[config.mk]
export PLATFORM = asap7
export DESIGN_NAME = branch_predict_table
export DESIGN_NICKNAME = d
export VERILOG_FILES = /design/src/rtl/branch_predict_table.sv
export SDC_FILE = /design/constraint.sdc
export NUM_CORES = 1
export LEC_CHECK = 0
export ABC_AREA = 1
export BUFFER_PORTS_ARGS = -buffer_cell BUFx2_ASAP7_75t_R
export CORE_MARGIN = 0.75
export CORE_UTILIZATION = 47
export CORNER = WC
export CTS_CLUSTER_DIAMETER = 50
export DETAILED_ROUTE_END_ITERATION = 16
export PLACE_DENSITY_LB_ADDON = 0.2
export SLEW_MARGIN = 20
export SYNTH_ARGS = -nofsm -noshare
export SYNTH_HDL_FRONTEND = slang
export SYNTH_SLANG_ARGS = --single-unit
[constraint.sdc]
# times in ps, capacitances in fF
create_clock -name clk -period 540 [get_ports clk]
set_clock_uncertainty 15 [all_clocks]
set_input_delay 54 -clock clk [delete_from_list [all_inputs] [get_ports clk]]
set_output_delay 54 -clock clk [all_outputs]
set_load 2 [all_outputs]
[src/rtl/branch_predict_table.sv]
// Direct-mapped branch target buffer: fetch lookup, decode-stage pipeline register, resolved-branch update.
// Latency: H/P/target combinational from pc_f; Hd/Pd/pc_d one cycle later. Optional same-cycle forwarding under BPT_BYPASS_EN.
// Backpressure: stall holds the decode register, flush_s1 squashes it; table writes proceed regardless of either.
module branch_predict_table #(
    parameter int ENTRIES = 16,
    parameter int IDX_W   = 4,
    parameter int ADDR_W  = 32
) (
    input  logic              clk,
    input  logic              rst_n,
    input  logic [ADDR_W-1:0] pc_f,
    output logic              H,
    output logic              P,
    output logic [ADDR_W-1:0] target,
    output logic              Hd,
    output logic              Pd,
    output logic [ADDR_W-1:0] pc_d,
    input  logic              Wrt,
    input  logic              Wrp,
    input  logic              c,
    input  logic [ADDR_W-1:0] upd_target,
    input  logic              stall,
    input  logic              flush_s1,
    input  logic              inv_all,
    output logic [IDX_W:0]    occ
);

    localparam int TAG_W = ADDR_W - IDX_W - 2;

    typedef struct packed {
        logic              vld;
        logic              pred;
        logic [TAG_W-1:0]  tag;
        logic [ADDR_W-1:0] tgt;
    } entry_t;

    entry_t bpt_q [ENTRIES];

    logic [IDX_W-1:0] idx_f;
    logic [IDX_W-1:0] idx_d;
    logic [TAG_W-1:0] tag_f;
    logic [TAG_W-1:0] tag_d;
    entry_t           ent_f;
    logic             hit;
    logic             pred;
    logic [ADDR_W-1:0] tgt;

    assign idx_f = pc_f[IDX_W+1:2];
    assign tag_f = pc_f[ADDR_W-1:IDX_W+2];
    assign idx_d = pc_d[IDX_W+1:2];
    assign tag_d = pc_d[ADDR_W-1:IDX_W+2];
    assign ent_f = bpt_q[idx_f];

    always_comb begin
        hit  = ent_f.vld && (ent_f.tag == tag_f);
        pred = ent_f.pred;
        tgt  = ent_f.tgt;
`ifdef BPT_BYPASS_EN
        // Forward an update aimed at exactly the PC being fetched this cycle.
        if ((idx_d == idx_f) && (tag_d == tag_f)) begin
            if (Wrt) begin
                hit = 1'b1;
                tgt = upd_target;
            end
            if (Wrp) begin
                pred = c;
            end
        end
`endif
        H      = hit;
        P      = hit & pred;
        target = tgt;
    end

    // Decode-stage register: flush beats stall.
    always_ff @(posedge clk or negedge rst_n) begin
        if (!rst_n) begin
            Hd   <= 1'b0;
            Pd   <= 1'b0;
            pc_d <= '0;
        end else if (flush_s1) begin
            Hd   <= 1'b0;
            Pd   <= 1'b0;
            pc_d <= pc_f;
        end else if (!stall) begin
            Hd   <= H;
            Pd   <= P;
            pc_d <= pc_f;
        end
    end

    // Write of the decode-stage entry is ordered after inv_all so a coincident allocate survives.
    always_ff @(posedge clk or negedge rst_n) begin
        if (!rst_n) begin
            for (int i = 0; i < ENTRIES; i++) begin
                bpt_q[i] <= '0;
            end
        end else begin
            if (inv_all) begin
                for (int i = 0; i < ENTRIES; i++) begin
                    bpt_q[i].vld <= 1'b0;
                end
            end
            if (Wrt) begin
                bpt_q[idx_d].vld <= 1'b1;
                bpt_q[idx_d].tag <= tag_d;
                bpt_q[idx_d].tgt <= upd_target;
            end
            if (Wrp) begin
                bpt_q[idx_d].pred <= c;
            end
        end
    end

    always_ff @(posedge clk or negedge rst_n) begin
        if (!rst_n) begin
            occ <= '0;
        end else if (inv_all) begin
            occ <= Wrt ? {{IDX_W{1'b0}}, 1'b1} : '0;
        end else if (Wrt && !bpt_q[idx_d].vld) begin
            occ <= occ + {{IDX_W{1'b0}}, 1'b1};
        end
    end

endmodule

==> results of run 1 <==
[per-stage QoR]
| stage | setup TNS [ps] | util (%) |
|---|---|---|
| 4_1_cts | -674 | 54.8 |
| 2_1_floorplan | 0 | - |
| 5_1_grt | -1035 | 55.1 |
| 3_5_place_dp | -2612 | 51.8 |
| 6_report | -682 | 55.1 |
| 3_3_place_gp | -2585 | 51.8 |
[worst max-delay path by stage]
stage                                 startpoint  endpoint  slack, ps  cells past startpoint
after detailed placement                 pc_f[2]         P       -113                     17
after floorplan                          pc_f[4]         P         15                     13
final                     bpt_q[597]$_DFFE_PN0P_         P       -183                     14
after CTS                  bpt_q[53]$_DFFE_PN0P_         P       -189                     15
after global routing       bpt_q[53]$_DFFE_PN0P_         P       -214                     15
after global placement                   pc_f[2]         P       -114                     17
[timing repair]
item,4_1_cts,5_1_grt
cloned,3,5
setup buffers,61,30
endpoints found under the setup margin,44,96
resized for setup,117,33
hold endpoints to repair,1048,3
hold buffers,230,2
pin swaps,42,50
[layout make-up]
cell class	instances	area [um^2]
Clock buffer	96	23.5
Clock inverter	9	1.33
Fill cell	8573	748
Inverter	308	13.9
Multi-Input combinational cell	3743	353
Sequential cell	999	379
Tap cell	378	11.0
Tie cell	999	43.7
Timing Repair Buffer	1052	93.2
Timing Repair inverter	2	0.306
[power by group through the flow]
stage / logic [uW] / registers, uW / clock network [uW]
2_1_floorplan: 1500 / 2800 / 0
3_3_place_gp: 1810 / 2840 / 0
3_5_place_dp: 1830 / 2840 / 0
4_1_cts: 1930 / 2800 / 1340
5_1_grt: 2060 / 2840 / 1390
6_report: 1960 / 2810 / 1330
[worst reg2reg max path, stage by stage, from the launching register on]
cell and delay (ps):
DFFASRHQNx1 121, NOR2x1 68, AND3x1 60, AND2x2 56
BUFx5 83, NOR2x1 42, AO21x1 36, BUFx2 29
[cells by family after synthesis]
group	share of synthesized area, %
compound gates	26.1
xor+xnor	0.102
buf+inv	7.02
flops	48.1
other cells	0.00556
simple gates	18.6
[registers in the layout, summed over array words and instances, names as in the netlist]
name and count:
Hd 1, Pd 1, occ 5, bpt_q 960
pc_d 32
[cells in the mapped netlist (all sizes together)]
cell type	count	area share [%]
AO21	1373	15
NOR2	1033	11
DFFASRHQN	999	48
BUF	522	5.3
AOI21	426	6.3
INV	308	1.7
NAND2	222	2.5
OAI21	190	2.8
AND3	139	1.5
OR3	94	1.0
AND2	91	1.0
OA21	53	0.69
AO32	32	0.47
NAND3	30	0.61
AOI211	13	0.29
NOR3	11	0.22
OR2	9	0.10
AO22	8	0.13
OR5	6	0.089
XOR2	5	0.10
AOI22	3	0.056
OA211	2	0.030
AO221	1	0.019
OAI22	1	0.019
OR4	1	0.013
TIEHI	1	0.0056
[metal layers]
| layer | up-vias | track usage [%] | part of all wire, % |
|---|---|---|---|
| M7 | - | 0 | 0 |
| M1 | 20600 | - | - |
| M2 | 33300 | 34.6 | 36 |
| M6 | 0 | 0 | 0.024 |
| M3 | 4344 | 27.7 | 49 |
| M5 | 4 | 1.26 | 1.2 |
| M4 | 221 | 2.69 | 13 |
==> summary.md, run 1 <==
## Finish
- **Final Net Count** 7235
- **Design Area, Final** 919 um^2
- **most common cell after layout, fill and taps aside** AO21x1
- **number of non-filler instances in the completed layout** 7586
- **antenna diode count** 0
- **area delta synth->final** 16.8%
- **fraction of layout instances using a drive strength above 1** 18.5%
- **commonest cells after routing, fill and taps aside** AO21x1 (1373), NOR2x1 (1031), DFFASRHQNx1 (999), TIEHIx1 (999), BUFx2 (774)

## Worst hold path
- **Hold Path Depth** 6
- **hold endpoint** pc_d[25]$_DFFE_PN0P_
- **start point of the worst hold path** pc_f[25]
- **classification of the worst-slack hold path** in2reg

## Route
- **M2 layer wirelength in the final routing** 7.55 mm
- **Initial DRC Count** 1433
- **M3 layer wire length in the routed design** 10.2 mm
- **number of DRC violations after detailed routing** 0
- **per-cell via count in the routed design** 7.71
- **Routed WL per cell** 2.73 um
- **DRT Pass-1 Iters** 4
- **M4 layer wire length in the routed design** 2.74 mm
- **aggregate routed wire length** 20.7 mm
- **via count of the routed design** 58500
- **number of routed nets with antenna violations** 0

## Synth
- **portion of the post-synthesis area used by sequential elements** 48.1%
- **per-instance average area after synthesis** 0.141 um^2
- **Yosys cell types** 35
- **Cells after Synth** 5573
- **number of synthesized register bits** 999
- **Yosys warning total** 1
- **Post-Syn Area** 787 um^2

## Placement
- **Area after DPL** 863 um^2
- **routability cong.** 0.579
- **Cells after DPL** 7150
- **worst slack, placed** -113 ps
- **IO buf count** 144
- **half-perimeter wire length after placement** 13.4 mm

## Clock tree
- **total clock sinks** 999
- **cell chosen for the clock root** BUFx8
- **clock input transition at the sequential cells of the worst setup and hold paths** 25 ps
- **total CTS buffers** 58
- **insertion delay of the later-clocked pin in the worst-skew pair** 168 ps
- **maximum clock path buffer count** 3
- **TritonCTS clock tree** done
- **number of H-tree branching levels** 2

## Setup path
- **kind of cell with the highest combined delay on the critical path** simple AND/OR/NAND/NOR gates
- **biggest fanout along the worst timing path** 2
- **destination of the worst register-to-register timing path** bpt_q[491]$_DFFE_PN0P_
- **critical path's slowest cell** DFFASRHQNx1
- **depth of the worst register-to-register path** 7
- **Setup crit start kind** register
- **highest cell delay on the worst timing path** 99 ps
- **cell-by-cell trace of the critical path** NAND2x1, AOI21x1, AOI21x1, NAND2x1, AOI21x1, INVx1, AND2x2, NAND3x1, NOR2x1, NAND2x1, NOR2x1, NAND2x2, NOR2x1, BUFx3
- **endpoint arrival time on the critical path** 654 ps
- **crit path capture type** primary output
- **critical path start-end classification** reg2out
- **Critical Path RT** 471 ps
- **CP Buf/Inv Count** 2
- **R2R Setup Slk** 13 ps
- **startpoint of the worst-slack reg-to-reg timing path** pc_d[3]$_DFFE_PN0P_

## Timing
- **unrepaired setup endpoints after global routing** true
- **final hold vios** 0
- **tightest hold margin** 10.5 ps
- **share of the clock period used by the worst path** 134%
- **final-report max-slew violation count** 0
- **Period minus WS final** 723 ps
- **worst rel slew slack** 14.5%
- **final number of setup-violating endpoints** 17
- **Fmax** 1380 MHz
- **transition time at the pin with the least slew margin** 274 ps
- **final worst-path setup slack** -183 ps

## Pwr
- **internal power component** 4170 uW
- **combinational cell fraction of total power** 32.2%
- **Design Power** 6100 uW
- **standby leakage power** 8.13 uW
- **switching share of total power** 31.5%
- **net switching power** 1920 uW
- **Seq pwr share** 46.0%
- **worst ir drop on vdd** 3.37 mV
- **P per Cell Area** 6640 nW/um^2
- **relative contribution of the clock network to total power** 21.9%

## Floorplan
- **width of the chip** 42.4 um
- **# rows** 151
- **effective utilization at floorplan** 47.2%
- **Chip Height** 42.4 um
- **placeable core area** 1670 um^2
- **area of the die** 1800 um^2
- **number of placed I/O pins** 145

## Outcome
- **failing checks** setup timing
- **run status** finished with violations

## Global route
- **total global routing track utilization** 13.5%
- **global-route wire length before repair** 30.7 mm
- **largest net degree at the start of global routing** 85
- **via count of the first global-routing pass** 50900
- **final global-route overflow total** 0

## Job
- **maxcap violations** 0

Power figures use the tool's default switching activity.
==> run 2, diff against run 1 <==
--- a/config.mk
+++ b/config.mk
@@ -8,7 +8,7 @@
 export ABC_AREA = 1
 export BUFFER_PORTS_ARGS = -buffer_cell BUFx2_ASAP7_75t_R
 export CORE_MARGIN = 0.75
-export CORE_UTILIZATION = 47
+export CORE_UTILIZATION = 63
 export CORNER = WC
 export CTS_CLUSTER_DIAMETER = 50
 export DETAILED_ROUTE_END_ITERATION = 16
==> run 2 against run 1 <==
Compared with the run above:
- the flow still finishes with violations (setup timing)
- sequential power is essentially flat
- die area is 25% lower
- combinational power hardly changed
- utilization grew 19 points
- critical path type unchanged
- highest routed layer unchanged
==> summary.md, run 2 (synthesized netlist as in run 1, its figures left out) <==
## Outcome
- **run status** finished with violations
- **failing checks** setup timing

## Setup path
- **Critical Path RT** 471 ps
- **critical path's slowest cell** DFFASRHQNx1
- **kind of cell with the highest combined delay on the critical path** simple AND/OR/NAND/NOR gates
- **crit path capture type** primary output
- **critical path start-end classification** reg2out
- **CP Buf/Inv Count** 2
- **cell-by-cell trace of the critical path** AND2x2, AOI211x1, NOR2x1, NOR2x1, OAI21x1, INVx1, NOR2x1, NAND3x1, NOR2x1, NAND2x1, NOR2x1, NAND2x2, NOR2x1, BUFx3
- **Setup crit start kind** register
- **endpoint arrival time on the critical path** 651 ps
- **cell repeated most along the worst path** NOR2x1
- **biggest fanout along the worst timing path** 2
- **highest cell delay on the worst timing path** 96 ps
- **R2R Setup Slk** -3 ps

## Route
- **Initial DRC Count** 1748
- **number of routed nets with antenna violations** 0
- **number of DRC violations after detailed routing** 0
- **per-cell via count in the routed design** 7.80
- **Routed WL per cell** 2.58 um
- **DRT Pass-1 Iters** 4
- **via count of the routed design** 58400
- **aggregate routed wire length** 19.3 mm

## Pwr
- **P per Cell Area** 6660 nW/um^2
- **combinational cell fraction of total power** 32.3%
- **worst ir drop on vdd** 3.62 mV
- **switching share of total power** 31.8%
- **Seq pwr share** 46.4%
- **internal power component** 4140 uW
- **standby leakage power** 8.04 uW
- **relative contribution of the clock network to total power** 21.4%
- **net switching power** 1930 uW

## Timing
- **final-report max-slew violation count** 0
- **final hold vios** 0
- **Fmax** 1390 MHz
- **worst rel slew slack** 14.3%
- **final worst-path setup slack** -180 ps
- **final total negative setup slack** -457 ps
- **unrepaired setup endpoints after global routing** true
- **Period minus WS final** 720 ps
- **share of the clock period used by the worst path** 133%
- **final number of setup-violating endpoints** 20
- **transition time at the pin with the least slew margin** 274 ps

## Finish
- **Final Net Count** 7188
- **max FFs per register** 960
- **Design Area, Final** 913 um^2
- **antenna diode count** 0
- **fill cell total of the finished layout** 6313
- **registers with the most flip-flops** bpt_q (960), pc_d (32), occ (5)
- **Largest Register** bpt_q
- **area delta synth->final** 16.1%
- **most common cell after layout, fill and taps aside** AO21x1
- **commonest cells after routing, fill and taps aside** AO21x1 (1373), NOR2x1 (1031), DFFASRHQNx1 (999), TIEHIx1 (999), BUFx2 (736)
- **fraction of layout instances using a drive strength above 1** 17.9%

## Floorplan
- **number of placed I/O pins** 145
- **# rows** 130
- **area of the die** 1360 um^2
- **effective utilization at floorplan** 63.4%
- **Chip Height** 36.8 um
- **placeable core area** 1240 um^2
- **width of the chip** 36.8 um

## Job
- **maxcap violations** 0

## Clock tree
- **maximum clock path buffer count** 3
- **total clock sinks** 999
- **total CTS buffers** 56
- **insertion delay of the later-clocked pin in the worst-skew pair** 164 ps
- **number of H-tree branching levels** 2
- **TritonCTS clock tree** done
- **clock input transition at the sequential cells of the worst setup and hold paths** 25 ps
- **cell chosen for the clock root** BUFx8

## Placement
- **routability cong.** 0.592
- **Area after DPL** 859 um^2
- **IO buf count** 144
- **half-perimeter wire length after placement** 12.4 mm

## Worst hold path
- **classification of the worst-slack hold path** in2reg

## Global route
- **final global-route overflow total** 0
- **global-route wire length before repair** 29.5 mm
- **total global routing track utilization** 17.0%
- **via count of the first global-routing pass** 52200
- **largest net degree at the start of global routing** 88

[run 2: final cells by class]
cell class	count	area [um^2]	area share, %
clock inverters	13	2.01	0.220
repair buffers	1007	89.6	9.82
well taps	326	9.51	1.04
clock buffers	88	22.2	2.43
flip-flops and latches	999	379	41.5
repair inverters	2	0.248	0.0272
inverters	308	14.0	1.53
multi-input cells	3743	353	38.7
tie cells	999	43.7	4.79
[run 2: power by group through the flow]
stage / Clock (uW) / Combinational (uW) / Sequential (uW)
3_5_place_dp: 0 / 1820 / 2840
4_1_cts: 1290 / 1910 / 2810
3_3_place_gp: 0 / 1790 / 2840
6_report: 1300 / 1960 / 2820
2_1_floorplan: 0 / 1500 / 2800
5_1_grt: 1350 / 2050 / 2850
[run 2: routing by layer]
metal	wire [um]	track usage [%]	share of wire, %
M3	9930	36.1	51
M4	3200	3.14	17
M5	350	2.23	1.8
M2	5840	41.8	30
M7	0	0	0
M6	2	0	0.010
[run 2: final timing paths]
| path | start | to | cells past startpoint |
|---|---|---|---|
| setup / recovery | bpt_q[772]$_DFFE_PN0P_ | P | 14 |
| hold / removal | pc_f[7] | pc_d[7]$_DFFE_PN0P_ | 6 |
| setup reg to reg | pc_d[2]$_DFFE_PN0P_ | bpt_q[681]$_DFFE_PN0P_ | 8 |
| hold reg to reg | Hd$_DFFE_PN0P_ | Hd$_DFFE_PN0P_ | 1 |
| max in group asynchronous | rst_n | bpt_q[6]$_DFFE_PN0P_ | 6 |
| min in group asynchronous | rst_n | bpt_q[177]$_DFFE_PN0P_ | 5 |
[run 2: repair_timing]
item,CTS,global route
endpoints found under the hold margin,797,2
setup endpoints to repair,58,153
hold buffers,219,2
setup buffers,50,42
pin swaps,42,45
cloned,5,2
[run 2: tightest hold or removal path, delay by kind of cell]
family | cells | cell delay (ps)
buffers and inverters | 4 | 108
AO/OA/AOI/OAI | 1 | 28
AND/OR/NAND/NOR | 1 | 18
[run 2: per-stage QoR]
stage	power, uW	worst slack [ps]	util, %	hold WS [ps]	std cells
4_1_cts	6020	-190	73.2	0.224	7437
3_3_place_gp	4630	-105	69.3	68.3	7062
3_5_place_dp	4670	-111	69.3	67.3	7062
6_report	6080	-180	73.6	9.42	7485
2_1_floorplan	4300	15.2	-	10.8	6571
5_1_grt	6250	-210	73.6	3.20	7485
==> run 3, diff against run 2 <==
--- a/config.mk
+++ b/config.mk
@@ -8,10 +8,12 @@
 export ABC_AREA = 1
 export BUFFER_PORTS_ARGS = -buffer_cell BUFx2_ASAP7_75t_R
 export CORE_MARGIN = 0.75
-export CORE_UTILIZATION = 63
+export CORE_UTILIZATION = 57
 export CORNER = WC
+export CTS_BUF_LIST = BUFx8_ASAP7_75t_R BUFx16f_ASAP7_75t_R
 export CTS_CLUSTER_DIAMETER = 50
 export DETAILED_ROUTE_END_ITERATION = 16
+export GPL_ROUTABILITY_DRIVEN = 1
 export PLACE_DENSITY_LB_ADDON = 0.2
 export SLEW_MARGIN = 20
 export SYNTH_ARGS = -nofsm -noshare
==> constraint.sdc (replaced) <==
# times in ps, capacitances in fF
create_clock -name clk -period 643 [get_ports clk]
set_clock_uncertainty 15 [all_clocks]
set_input_delay 64.3 -clock clk [delete_from_list [all_inputs] [get_ports clk]]
set_output_delay 64.3 -clock clk [all_outputs]
set_load 2 [all_outputs]
==> run 3 against run 2 <==
Compared with the run above:
- the flow still finishes with violations (setup timing)
- global-route usage fell by 1.6 points
- register-to-register slack improved by 45 ps
- combinational power fell by 23%
- design area fell by 3.0%
- critical path type unchanged
- sequential share of layout area rose by 1.3 points
- critical endpoint unchanged
- worst setup slack improved by 88 ps
- largest power group unchanged
- via count fell by 2.3%
- count of clock-buffer cells in the layout fell by 17
==> summary.md, run 3 (synthesized netlist as in run 1, its figures left out) <==
## Timing
- **final-report max-slew violation count** 0
- **tightest hold margin** 9.24 ps
- **unrepaired setup endpoints after global routing** true
- **transition time at the pin with the least slew margin** 267 ps
- **final hold vios** 0
- **Period minus WS final** 735 ps
- **final worst-path setup slack** -92.5 ps
- **final number of setup-violating endpoints** 2
- **Fmax** 1360 MHz
- **worst rel slew slack** 16.6%
- **share of the clock period used by the worst path** 114%

## Floorplan
- **# rows** 137
- **number of placed I/O pins** 145
- **area of the die** 1490 um^2
- **effective utilization at floorplan** 57.3%
- **width of the chip** 38.6 um
- **Chip Height** 38.6 um
- **placeable core area** 1370 um^2

## Placement
- **worst slack, placed** -33.5 ps
- **half-perimeter wire length after placement** 12.2 mm
- **IO buf count** 144
- **routability cong.** 0.586

## Pwr
- **P per Cell Area** 5580 nW/um^2
- **worst ir drop on vdd** 3.34 mV
- **standby leakage power** 7.57 uW

## Global route
- **via count of the first global-routing pass** 49900
- **largest net degree at the start of global routing** 91
- **global-route wire length before repair** 29.0 mm
- **final global-route overflow total** 0
- **total global routing track utilization** 15.3%

## Finish
- **area of the multi-input gates** 353 um^2
- **Largest Register** bpt_q
- **area delta synth->final** 12.6%
- **antenna diode count** 0
- **fraction of layout instances using a drive strength above 1** 14.3%
- **Final Net Count** 6892
- **fill cell total of the finished layout** 7219
- **area used by sequential logic in the layout** 379 um^2
- **most common cell after layout, fill and taps aside** AO21x1
- **commonest cells after routing, fill and taps aside** AO21x1 (1373), NOR2x1 (1033), DFFASRHQNx1 (999), TIEHIx1 (999), BUFx2 (529)
- **max FFs per register** 960
- **registers with the most flip-flops** bpt_q (960), pc_d (32), occ (5)

## Route
- **via count of the routed design** 57100
- **DRT Pass-1 Iters** 4
- **number of routed nets with antenna violations** 0
- **per-cell via count in the routed design** 7.92
- **number of DRC violations after detailed routing** 0
- **aggregate routed wire length** 19.3 mm
- **Initial DRC Count** 1393
- **Routed WL per cell** 2.67 um

## Setup path
- **Setup crit start kind** register
- **crit path capture type** primary output
- **R2R Setup Slk** 43 ps
- **startpoint of the worst-slack reg-to-reg timing path** pc_d[3]$_DFFE_PN0P_
- **critical path start-end classification** reg2out
- **endpoint arrival time on the critical path** 656 ps
- **biggest fanout along the worst timing path** 2
- **termination of the worst setup path** P
- **depth of the worst register-to-register path** 6
- **origin of the worst setup path** bpt_q[173]$_DFFE_PN0P_
- **destination of the worst register-to-register timing path** bpt_q[654]$_DFFE_PN0P_
- **Critical Path RT** 564 ps

## Clock tree
- **number of H-tree branching levels** 2
- **total CTS buffers** 57
- **maximum clock path buffer count** 3
- **TritonCTS clock tree** done
- **total clock sinks** 999
- **clock input transition at the sequential cells of the worst setup and hold paths** 25 ps
- **cell chosen for the clock root** BUFx8
- **insertion delay of the later-clocked pin in the worst-skew pair** 163 ps

## Outcome
- **run status** finished with violations
- **failing checks** setup timing

## Worst hold path
- **classification of the worst-slack hold path** in2reg

## Job
- **maxcap violations** 0

run 3: worst min path at each step:
stage	from	end	slack (ps)	cells after the start
2_1_floorplan	rst_n	Hd$_DFFE_PN0P_	21	0
3_5_place_dp	Hd$_DFFE_PN0P_	Hd$_DFFE_PN0P_	70	1
5_1_grt	upd_target[17]	bpt_q[197]$_DFFE_PN0P_	2	4
4_1_cts	pc_f[30]	pc_d[30]$_DFFE_PN0P_	1	5
3_3_place_gp	Hd$_DFFE_PN0P_	Hd$_DFFE_PN0P_	69	1
6_report	pc_f[8]	pc_d[8]$_DFFE_PN0P_	9	6
run 3: layout make-up:
type / instances / area share [%]
Clock inverter: 36 / 0.361
Sequential cell: 999 / 42.8
Clock buffer: 71 / 2.28
Tap cell: 343 / 1.13
Multi-Input combinational cell: 3743 / 39.8
Inverter: 308 / 1.57
Tie cell: 999 / 4.93
Timing Repair Buffer: 712 / 7.14
run 3: metrics by stage:
step / cells / area, um^2 / util [%] / setup TNS [ps] / power [uW]
after floorplan: 6571 / 830 / - / 0 / 3610
after global placement: 6873 / 843 / 61.5 / -68.5 / 3810
after detailed placement: 6873 / 843 / 61.5 / -72.9 / 3830
after CTS: 7203 / 883 / 64.4 / -189 / 4920
after global routing: 7211 / 885 / 64.5 / -230 / 5080
final: 7211 / 885 / 64.5 / -176 / 4940
run 3: per-layer routing:
metal | wire length, um | track usage, % | up-vias
M7 | 0 | 0 | -
M6 | 0 | 0 | 0
M5 | 341 | 1.94 | 2
M4 | 2740 | 2.48 | 270
M3 | 9860 | 32.5 | 4739
M2 | 6350 | 38.3 | 32200
M1 | - | - | 19900
run 3: where the power goes:
group | total [uW] | internal [uW] | switching, uW
logic | 1500 | 794 | 699
registers | 2380 | 2010 | 366
clock network | 1070 | 542 | 524
run 3: repair_timing:
action / in CTS / in global routing
setup buffers: 11 / 2
hold buffers: 212 / 0
endpoints found under the setup margin: 11 / 30
cloned: 0 / 1
pin swaps: 13 / 11
hold endpoints to repair: 669 / 0
run 3: worst max-delay path, stage by stage, from the launching register on:
cell	delay (ps)
DFFASRHQNx1	99
AND2x2	42
INVx1	16
AOI21x1	19
AOI21x1	25
AND2x2	38
OAI21x1	27
AND2x2	42
NAND3x1	20
NOR2x1	25
NAND2x1	24
NOR2x1	25
NAND2x2	31
NOR2x1	22
BUFx3	36
